<file path="src/rtl/cdc1_drv.sv">
// cdc1_drv: phase controller sequencing the cdc1 charge/discharge gates with
// guaranteed dead time, abort handling and synchronised VO sense sampling.
module cdc1_drv #(
  parameter int CNT_W       = 8,
  parameter int SYNC_STAGES = 2
) (
  input  logic             clk,
  input  logic             rst_n,
  input  logic             start,
  input  logic             abort,
  input  logic [CNT_W-1:0] t_chg,
  input  logic [CNT_W-1:0] t_dead,
  input  logic [CNT_W-1:0] t_dis,
  input  logic             vo_sense,
  output logic             i1,
  output logic             i2,
  output logic             busy,
  output logic             done,
  output logic             chg_hi,
  output logic             dis_lo,
  output logic             aborted
);
  typedef enum logic [2:0] {IDLE, CHG, DEAD1, DIS, DEAD2, FIN} state_t;
  localparam logic [CNT_W-1:0] ONE = CNT_W'(1);
  state_t st, nst;
  logic [CNT_W-1:0] cnt, ncnt, tdead_q, tdis_q, tchg_m, tdead_m, tdis_m;
  logic [SYNC_STAGES-1:0] sy;
  logic vs, last, ab, nab, smp_chg, smp_dis, chg_s, dis_s;
  assign tchg_m  = (t_chg  == '0) ? ONE : t_chg;
  assign tdead_m = (t_dead == '0) ? ONE : t_dead;
  assign tdis_m  = (t_dis  == '0) ? ONE : t_dis;
  assign vs      = sy[SYNC_STAGES-1];
  assign last    = cnt == ONE;
  // Abort outranks counter expiry; in a dead phase it only redirects to DEAD2.
  always_comb begin
    nst     = st;
    ncnt    = cnt;
    nab     = ab;
    smp_chg = 1'b0;
    smp_dis = 1'b0;
    case (st)
      IDLE: if (start) begin
        nst  = CHG;
        ncnt = tchg_m;
        nab  = 1'b0;
      end
      CHG: begin
        nst     = (abort || last) ? (abort ? DEAD2 : DEAD1) : CHG;
        ncnt    = (abort || last) ? tdead_q : cnt - ONE;
        nab     = ab | abort;
        smp_chg = last & ~abort;
      end
      DIS: begin
        nst     = (abort || last) ? DEAD2 : DIS;
        ncnt    = (abort || last) ? tdead_q : cnt - ONE;
        nab     = ab | abort;
        smp_dis = last & ~abort;
      end
      DEAD1, DEAD2: begin
        nab  = ab | abort;
        nst  = last ? ((st == DEAD2 || abort) ? FIN : DIS) : (abort ? DEAD2 : st);
        ncnt = last ? ((st == DEAD2 || abort) ? '0 : tdis_q) : cnt - ONE;
      end
      FIN: nst = IDLE;
      default: begin
        nst  = IDLE;
        ncnt = '0;
      end
    endcase
  end
  always_ff @(posedge clk or negedge rst_n) begin
    if (!rst_n) begin
      st      <= IDLE;
      cnt     <= '0;
      ab      <= 1'b0;
      sy      <= '0;
      tdead_q <= ONE;
      tdis_q  <= ONE;
      chg_s   <= 1'b0;
      dis_s   <= 1'b0;
      i1      <= 1'b1;
      i2      <= 1'b0;
      busy    <= 1'b0;
      done    <= 1'b0;
      chg_hi  <= 1'b0;
      dis_lo  <= 1'b0;
      aborted <= 1'b0;
    end else begin
      st   <= nst;
      cnt  <= ncnt;
      ab   <= nab;
      sy   <= {sy[SYNC_STAGES-2:0], vo_sense};
      if (st == IDLE && start) begin
        tdead_q <= tdead_m;
        tdis_q  <= tdis_m;
      end
      if (smp_chg) chg_s <= vs;
      if (smp_dis) dis_s <= ~vs;
      // Gate drives are registered from the next state so they never glitch.
      i1   <= nst != CHG;
      i2   <= nst == DIS;
      busy <= nst != IDLE;
      done <= nst == FIN;
      if (nst == FIN) begin
        chg_hi  <= chg_s;
        dis_lo  <= dis_s;
        aborted <= nab;
      end
    end
  end
endmodule
</file>
<file path="config.mk">
export PLATFORM = asap7
export DESIGN_NAME = cdc1_drv
export DESIGN_NICKNAME = d
export VERILOG_FILES = /design/src/rtl/cdc1_drv.sv
export SDC_FILE = /design/constraint.sdc
export NUM_CORES = 1
export LEC_CHECK = 0
export BUFFER_PORTS_ARGS = -buffer_cell BUFx4_ASAP7_75t_R
export CORE_MARGIN = 1
export CORE_UTILIZATION = 50
export CORNER = BC
export CTS_CLUSTER_DIAMETER = 10
export CTS_CLUSTER_SIZE = 8
export DETAILED_ROUTE_END_ITERATION = 7
export PLACE_DENSITY = 0.86
export SLEW_MARGIN = 25
export SYNTH_ARGS = -nofsm -noshare
export SYNTH_HDL_FRONTEND = slang
export SYNTH_SLANG_ARGS = --single-unit
</file>
<file path="constraint.sdc">
# times in ps, capacitances in fF
create_clock -name clk -period 190 [get_ports clk]
set_input_delay 9.5 -clock clk [delete_from_list [all_inputs] [get_ports clk]]
set_output_delay 9.5 -clock clk [all_outputs]
set_load 1 [all_outputs]
</file>
==> impl_metrics.csv, run 1 <==
group,metric,value,unit
hold_path,hold_class,"input port to register",
routing,dr_wl_m3,395,um
sta,worst_slew_pin_slew,130,ps
critical_path,crit_arrival,241,ps
placement,place_area,41.2,um^2
critical_path,critPathMaxFanout,5,
critical_path,startpoint_type,"register",
global_route,grt_pass1_vias,2616,
sta,rsz0062_at_grt,"true",
pwr,combPwrFrac,61.1,%
routing,dr.pass1.iters,3,
floorplan,rows,29,
synthesis,yosysWarnings,1,
clock_network,h-tree-depth,2,
pwr,p_leak,25.1,nW
floorplan,chipWidth,10.0,um
global_route,grt_pass1_wl,1210,um
routing,vias,2751,
routing,wl_m4,78,um
pwr,p_int,1.18,mW
synthesis,synth_area,32.0,um^2
global_route,grt_max_degree,37,
routing,drc,0,
global_route,grt_util_all_layers,9.65,%
pwr,p_per_area,41000,nW/um^2
routing,routed_wl,756,um
clock_network,cts.clk_slew.worst_paths,24,ps
routing,drtAntennaViolNets,0,
sta,setup_viol,17,
clock_network,cts.sinks,39,
final_layout,layout_common_cells,"50 x BUFx3, 46 x BUFx2, 39 x DFFASRHQNx1, 39 x TIEHIx1, 35 x BUFx4",
synthesis,synth_top_cell_by_area,"DFFASRHQNx1",
sta,post-route-min-period,214,ps
synthesis,synthDistinctLibCells,29,
synthesis,synthTopCellsByArea,"DFFASRHQNx1 46%, NAND2x1 6.0%, AO21x1 5.5%",
floorplan,initial_core_util,51.5,%
run,cap_violations,0,
sta,fin_setup_tns,-263,ps
critical_path,crit_type,"register to register",
final_layout,final_cell_area,46.0,um^2
synthesis,synth-main-ff-cell,"DFFASRHQNx1",
critical_path,worst_setup_path_end_kind,"register",
clock_network,cts_tree,"built",
synthesis,synth_top_area_share,46.2,%
floorplan,design.core.area,62.2,um^2
placement,post-dp-hpwl,509,um
sta,skew,3.16,ps
floorplan,die_y,10.0,um
clock_network,cts_root_buffer,"BUFx2",
routing,routedWlPerCell,1.72,um
pwr,p_seq_share,31.4,%
routing,m2Wirelength,239,um
final_layout,areaGrowthSynthToFinish,43.8,%
clock_network,cts_buffers,5,
clock_network,cts.path.max_buffers,2,
critical_path,cp.required,217,ps
placement,place_congestion,0.520,
status,status,"complete, but fails checks",
clock_network,clk_latency,39,ps
sta,period_share,113,%
sta,slew_viol_final,0,
sta,setup_ws,-24.4,ps
synthesis,avgSynthCellArea,0.146,um^2
floorplan,dieArea,100,um^2
floorplan,ios,36,
sta,fmax,4.66,GHz
status,violations,"negative setup slack",
sta,slew_headroom,59.3,%
pwr,switching_share,37.6,%
pwr,switching_power,0.708,mW
routing,first_iter_violations,62,
global_route,grt_overflow,0,
final_layout,layout_commonest_cell,"BUFx3",
synthesis,synth_cells,219,
final_layout,nets,410,
final_layout,diodes,0,
routing,viasPerCell,6.27,
pwr,peakVddDrop,0.0111,V
synthesis,async_reset_ff_share,100,%
synthesis,ys_seq_area_share,46.2,%
pwr,p_clk_share,7.6,%
final_layout,layout-drive-gt1-share,46.5,%
synthesis,synth-seq-cells,39,
sta,hold_viol_final,0,
placement,placement.io_buffers,35,
## final cells by class
| type | instances | area [um^2] |
|---|---|---|
| tie cells | 39 | 1.71 |
| repair buffers | 126 | 11.0 |
| flip-flops and latches | 39 | 14.8 |
| clock buffers | 6 | 0.437 |
| well taps | 58 | 1.69 |
| fillers | 257 | 16.2 |
| clock inverters | 1 | 0.0729 |
| multi-input cells | 149 | 15.4 |
| inverters | 21 | 0.933 |
## metrics by stage
step / power, mW / utilization, % / setup WS (ps) / cells / hold WS, ps
6_report: 1.88 / 74.0 / -24.4 / 439 / 3.69
3_3_place_gp: 1.63 / 66.3 / -21.1 / 377 / 15.7
3_5_place_dp: 1.64 / 66.3 / -23.1 / 377 / 15.8
4_1_cts: 1.84 / 73.2 / -22.0 / 433 / 0.700
5_1_grt: 1.94 / 74.0 / -29.4 / 439 / 2.81
2_1_floorplan: 1.36 / - / -25.5 / 257 / -16.3
## state kept, by name, indices dropped and copies added (netlist names)
| name | flops |
|---|---|
| chg_hi | 1 |
| dis_lo | 1 |
| done | 1 |
| sy | 2 |
| cnt | 8 |
| i1 | 1 |
| tdead_q | 8 |
| aborted | 1 |
| st | 3 |
| i2 | 1 |
| chg_s | 1 |
| tdis_q | 8 |
| ab | 1 |
| dis_s | 1 |
| busy | 1 |
## cells by family (layout without fill, tap and decap cells)
logic type             count (synthesis)  count (layout)  share of synthesized area (%)
flip-flops                            39              39                           46.2
buffers and inverters                 30             154                           5.83
AND/OR/NAND/NOR                       78              78                           22.5
XOR/XNOR                               8               8                           4.01
AO/OA/AOI/OAI                         63              63                           21.3
other                                  1              39                          0.137
## worst max-delay path: stages (launching register included)
cell and delay, ps:
DFFASRHQNx1 49, NAND3x1 12, OR5x1 41, BUFx3 23, AO21x2 19, OA211x2 22, OA211x2 27, AOI21x1 9
## Yosys cell counts, types with 3 or more instances
cell type    number
XOR2x2            4
BUFx3             4
AO21x1           20
AOI21x1          10
AND2x2            9
AOI22x1           6
NOR2x1           17
OA211x2          11
INVx1            20
AND3x1            8
NAND2x1          22
OR3x1             5
BUFx6f            3
DFFASRHQNx1      39
XNOR2x2           4
OR4x1            11
OA21x2           10
## layer usage
| layer | part of all wire (%) | global-route usage [%] |
|---|---|---|
| M2 | 32 | 19.4 |
| M3 | 52 | 21.1 |
| M6 | 0 | 0 |
| M7 | 0 | 0 |
| M4 | 10 | 2.14 |
| M5 | 5.6 | 4.20 |
## path summary, 6_finish.rpt
kind,start,end,slack [ps],depth (start not counted)
hold reg to reg,sy[0],sy[1],32,1
hold / removal,t_chg[5],cnt[5],4,4
setup reg to reg,cnt[6],cnt[1],-24,7
min in group asynchronous,rst_n,tdis_q[0],14,5
setup / recovery,cnt[6],cnt[1],-24,7
max in group asynchronous,rst_n,tdis_q[6],120,5
## power groups by stage
stage                     Sequential, mW  Combinational, mW  Clock [mW]
after floorplan                    0.598              0.764           0
after detailed placement           0.598               1.04           0
after global placement             0.596               1.03           0
after CTS                          0.589               1.11       0.143
final                              0.591               1.15       0.143
after global routing               0.597               1.19       0.151
## repair_timing
item / CTS / global route
hold endpoints to repair: 58 / 1
endpoints found under the setup margin: 15 / 16
setup buffers: 11 / 5
gates resized for setup: 1 / 0
hold buffers: 39 / 1
gates cloned: 0 / 0
pin swaps: 13 / 5
Note: power is estimated with default switching activity, not from simulation.
==> inputs of run 2 (changes only) <==
--- a/config.mk
+++ b/config.mk
@@ -13,6 +13,7 @@
 export CTS_CLUSTER_SIZE = 8
 export DETAILED_ROUTE_END_ITERATION = 7
 export PLACE_DENSITY = 0.86
+export REMOVE_ABC_BUFFERS = 1
 export SLEW_MARGIN = 25
 export SYNTH_ARGS = -nofsm -noshare
 export SYNTH_HDL_FRONTEND = slang
==> run 2 against run 1 <==
The flow still finishes with violations (negative setup slack). Critical path depth did not move. Clock skew rose by 0.21 ps. Sequential share of layout area rose by 0.051 points. Clock power rose by 29%. Clock-buffer cell count rose by 1. Setup slack improved by 0.41 ps. Global-route usage fell by 0.49 points. Non-clock buffer count fell by 7. First-iteration DRC count fell by 47%. Combinational power barely moved. Largest cell class unchanged.
==> impl_metrics.csv, run 2 (same netlist as run 1, synthesis figures left out) <==
group,metric,value,unit
run,cap_violations,0,
sta,worst_slew_pin_slew,116,ps
routing,drc,0,
final_layout,layout_commonest_cell,"BUFx2",
placement,post-dp-hpwl,525,um
clock_network,clk_latency,39,ps
routing,routedWlPerCell,1.67,um
final_layout,layout-drive-gt1-share,46.7,%
critical_path,critPathMaxFanout,8,
floorplan,ios,36,
critical_path,crit_start,"cnt[6]",
final_layout,layout_common_cells,"45 x BUFx2, 41 x BUFx3, 39 x DFFASRHQNx1, 39 x TIEHIx1, 35 x BUFx4",
sta,slew_viol_final,0,
final_layout,diodes,0,
final_layout,reg_top3,"cnt: 8 flops, tdead_q: 8 flops, tdis_q: 8 flops",
routing,first_iter_violations,33,
pwr,p_leak,25.1,nW
clock_network,cts_root_buffer,"BUFx2",
sta,skew,3.37,ps
placement,place_congestion,0.580,
final_layout,areaGrowthSynthToFinish,43.5,%
clock_network,cts_buffers,5,
critical_path,regToRegSetupSlack,-24,ps
floorplan,initial_core_util,51.5,%
sta,slew_headroom,63.8,%
critical_path,cp.required,216,ps
floorplan,chipWidth,10.0,um
sta,rsz0062_at_grt,"true",
sta,fin_setup_tns,-262,ps
critical_path,endpoint,"dis_lo",
clock_network,cts.clk_slew.worst_paths,26,ps
global_route,grt_max_degree,37,
floorplan,die_y,10.0,um
critical_path,worst_setup_path_end_kind,"register",
critical_path,crit_type,"register to register",
clock_network,cts.sinks,39,
sta,fmax,4.67,GHz
critical_path,startpoint_type,"register",
floorplan,design.core.area,62.2,um^2
critical_path,worstRegToRegCells,7,
critical_path,crit_arrival,240,ps
routing,dr.pass1.iters,4,
pwr,p_per_area,41800,nW/um^2
critical_path,rr_startpoint,"cnt[6]",
hold_path,hold_class,"input port to register",
placement,dpl.cell_count,381,
floorplan,rows,29,
placement,placement.io_buffers,35,
routing,viasPerCell,6.17,
global_route,grt_overflow,0,
status,status,"complete, but fails checks",
clock_network,h-tree-depth,2,
final_layout,final_cells,433,
global_route,grt_pass1_vias,2597,
pwr,peakVddDrop,0.0115,V
sta,setup_viol,16,
global_route,grt_pass1_wl,1160,um
routing,drtAntennaViolNets,0,
sta,hold_viol_final,0,
clock_network,cts.path.max_buffers,2,
floorplan,dieArea,100,um^2
routing,vias,2670,
sta,period_share,113,%
final_layout,nets,403,
sta,setup_ws,-24.0,ps
critical_path,worstReg2RegEnd,"dis_lo",
global_route,grt_util_all_layers,9.17,%
status,violations,"negative setup slack",
sta,post-route-min-period,214,ps
routing,routed_wl,725,um
clock_network,cts_tree,"built",
==> run 2: area by class of cell <==
class                           count  area, um^2
Fill cell                         272        16.2
Multi-Input combinational cell    149        15.4
Sequential cell                    39        14.8
Timing Repair Buffer              119        10.6
Tie cell                           39        1.71
Tap cell                           58        1.69
Inverter                           21       0.962
Clock buffer                        7       0.671
Clock inverter                      1      0.0875
==> run 2: critical path: stages (launching register included) <==
cell and delay (ps):
DFFASRHQNx1 50, NAND3x1 11, OR5x1 39, BUFx6f 21
OR4x1 29, AO22x2 25, AND2x2 16, AOI21x1 8
==> run 2: worst min path at each step <==
stage,startpoint,end,slack [ps],depth (start not counted)
final,t_chg[5],cnt[5],4,4
after detailed placement,vo_sense,sy[0],16,1
after floorplan,rst_n,i1,-16,0
after global placement,vo_sense,sy[0],16,1
after CTS,t_chg[5],cnt[5],3,4
after global routing,t_chg[5],cnt[5],4,4
==> run 2: what timing repair did <==
item,CTS,global route
resized for setup,0,6
pin swaps,5,5
cloned,0,0
hold endpoints to repair,57,0
setup buffers,1,4
setup endpoints to repair,15,15
hold buffers,39,0
==> run 2: metrics by stage <==
| step | hold slack [ps] | power, mW | instance area, um^2 | utilization [%] | setup slack, ps |
|---|---|---|---|---|---|
| 2_1_floorplan | -16.3 | 1.32 | 32.7 | - | -51.6 |
| 3_3_place_gp | 15.7 | 1.66 | 41.7 | 67.0 | -21.5 |
| 3_5_place_dp | 15.9 | 1.67 | 41.7 | 67.0 | -24.6 |
| 4_1_cts | 3.33 | 1.88 | 45.3 | 73.0 | -25.8 |
| 5_1_grt | 3.71 | 1.97 | 45.9 | 73.9 | -25.7 |
| 6_report | 3.58 | 1.92 | 45.9 | 73.9 | -24.0 |
==> run 2: routing by layer <==
layer	track usage (%)	vias up	wire [um]
M7	0	-	0
M2	18.4	1444	240
M6	0	0	0
M5	3.51	0	34
M4	1.93	38	67
M3	20.4	164	383
M1	-	1024	-
==> run 2: power by group <==
part / internal (mW) / total [mW] / switching [mW]
Clock: 0.0812 / 0.184 / 0.102
Combinational: 0.633 / 1.14 / 0.510
Sequential: 0.489 / 0.592 / 0.102
==> inputs of run 3 (changes only) <==
--- a/config.mk
+++ b/config.mk
@@ -12,7 +12,7 @@
 export CTS_CLUSTER_DIAMETER = 10
 export CTS_CLUSTER_SIZE = 8
 export DETAILED_ROUTE_END_ITERATION = 7
-export PLACE_DENSITY = 0.86
+export PLACE_DENSITY = 0.84
 export REMOVE_ABC_BUFFERS = 1
 export SLEW_MARGIN = 25
 export SYNTH_ARGS = -nofsm -noshare
==> constraint.sdc (replaced) <==
# times in ps, capacitances in fF
create_clock -name clk -period 240 [get_ports clk]
set_input_delay 12 -clock clk [delete_from_list [all_inputs] [get_ports clk]]
set_output_delay 12 -clock clk [all_outputs]
set_load 1 [all_outputs]
==> run 3 against run 2 <==
The flow now finishes without violations. Sequential share of layout area up 2.6 points. Setup slack better by 35 ps. Power is 27% lower. Sequential cell count is the same. Via count shrank 7.7%. Routed wire length down 11%. Clock skew is 0.29 ps lower. Critical endpoint is now chg_hi. Critical path type unchanged. Worst hold slack worse by 2.5 ps.
==> impl_metrics.csv, run 3 (same netlist as run 1, synthesis figures left out) <==
group,metric,value,unit
routing,drc,0,
final_layout,final_cell_area,42.5,um^2
clock_network,cts_tree,"built",
pwr,switching_power,0.527,mW
floorplan,design.core.area,62.2,um^2
final_layout,areaGrowthSynthToFinish,32.8,%
pwr,combPwrFrac,54.9,%
floorplan,chipWidth,10.0,um
clock_network,cts_buffers,5,
final_layout,nets,365,
sta,setup_viol,0,
sta,hold_viol_final,0,
clock_network,cts_setup_buffers,0,
final_layout,layout_common_cells,"39 x DFFASRHQNx1, 39 x TIEHIx1, 35 x BUFx2, 35 x BUFx4, 22 x NAND2x1",
critical_path,cpMaxStageDelayCell,"DFFASRHQNx1",
sta,rsz0062_at_grt,"false",
routing,m2Wirelength,219,um
pwr,peakVddDrop,0.00723,V
pwr,p_leak,21.6,nW
routing,dr_wl_m3,318,um
status,status,"completed",
placement,place_ws,16.3,ps
critical_path,cp.required,266,ps
final_layout,multi_input_area,15.3,um^2
sta,period_share,95.5,%
floorplan,dieArea,100,um^2
sta,fin_hold_ws,1.10,ps
pwr,p_int,0.873,mW
placement,place_congestion,0.553,
pwr,switching_share,37.6,%
run,cap_violations,0,
clock_network,cts.clk_slew.worst_paths,26,ps
final_layout,fillers,308,
final_layout,layout-drive-gt1-share,39.5,%
critical_path,startpoint_type,"register",
sta,post-route-min-period,229,ps
routing,routed_wl,644,um
clock_network,cts.sinks,39,
routing,first_iter_violations,69,
sta,worst_slew_pin_slew,114,ps
pwr,p_per_area,32900,nW/um^2
sta,fmax,4.36,GHz
routing,dr.pass1.iters,4,
floorplan,rows,29,
clock_network,h-tree-depth,2,
sta,skew,3.08,ps
critical_path,crit_family,"simple AND/OR/NAND/NOR gates",
critical_path,slowest_delay,49,ps
global_route,grt_max_degree,37,
routing,routedWlPerCell,1.63,um
sta,slew_viol_final,0,
critical_path,worst_setup_path_end_kind,"register",
placement,placement.io_buffers,35,
pwr,p_clk_share,11.3,%
routing,vias,2464,
global_route,grt_pass1_vias,2296,
routing,wl_m4,73,um
final_layout,diodes,0,
global_route,grt_pass1_wl,1050,um
pwr,p_seq_share,33.8,%
placement,place_area,39.4,um^2
critical_path,crit_arrival,255,ps
critical_path,cp.buffers_inverters,1,
sta,slew_headroom,64.3,%
pwr,power,1.40,mW
critical_path,crit_type,"register to register",
final_layout,reg_top3,"cnt: 8 flops, tdead_q: 8 flops, tdis_q: 8 flops",
floorplan,die_y,10.0,um
floorplan,ios,36,
clock_network,cts_root_buffer,"BUFx2",
final_layout,final_cells,395,
critical_path,path_cells,"NAND3x1 -> OR5x1 -> BUFx3 -> OR4x1 -> AO22x2 -> AND2x2 -> AOI21x1",
final_layout,layout.area.seq,14.8,um^2
hold_path,hold_class,"input port to register",
placement,post-dp-hpwl,484,um
floorplan,initial_core_util,51.5,%
global_route,grt_overflow,0,
sta,setup_ws,10.8,ps
clock_network,clk_latency,39,ps
clock_network,cts.path.max_buffers,2,
placement,dpl.cell_count,357,
routing,viasPerCell,6.24,
routing,drtAntennaViolNets,0,
global_route,grt_util_all_layers,8.33,%
clock_network,postCtsResizedCells,0,
critical_path,critPathMaxFanout,7,
[run 3: cell types whose count changed in the layout (fill, tap and decap cells not counted), sizes merged]
cell | before | now
BUF | 126 | 88
[run 3: routing by layer]
layer,track usage (%),share of wire (%),up-vias
M1,-,-,948
M2,18.2,34,1294
M3,17.0,49,187
M4,1.89,11,35
M5,3.47,5.1,0
M6,0,0,0
M7,0,0,-
[run 3: tightest hold or removal path, cell delays in order]
cell and delay, ps:
BUFx2 11, BUFx4 18, AO21x1 15
[run 3: repair_timing]
| item | in CTS | in global routing |
|---|---|---|
| hold buffers | 25 | 5 |
| setup endpoints to repair | 0 | 0 |
| hold endpoints to repair | 56 | 5 |
[run 3: stage by stage]
stage	TNS (ps)	utilization (%)
global route	0	68.3
finish	0	68.3
floorplan	-5.79	-
detailed placement	0	63.5
CTS	0	67.7
global placement	0	63.5
[run 3: worst paths after layout]
check	startpoint	end	slack, ps	depth (start not counted)
min in group asynchronous	rst_n	i1	2	4
max	cnt[2]	chg_hi	11	7
min	t_dead[7]	tdead_q[7]	1	3
min reg2reg	sy[0]	sy[1]	32	1
max reg2reg	cnt[2]	chg_hi	11	7
max in group asynchronous	rst_n	tdis_q[3]	168	5
[run 3: power groups by stage]
stage               registers, mW  logic, mW  clock network, mW
floorplan                   0.493      0.554                  0
global placement            0.479      0.745                  0
detailed placement          0.480      0.751                  0
CTS                         0.472      0.763              0.160
global route                0.479      0.798              0.167
finish                      0.473      0.768              0.158
[run 3: area by class of cell]
type / count / area share [%]
multi-input cells: 149 / 36.0
flip-flops and latches: 39 / 34.8
repair buffers: 81 / 17.0
tie cells: 39 / 4.02
well taps: 58 / 3.98
inverters: 21 / 2.20
clock buffers: 7 / 1.82
clock inverters: 1 / 0.172
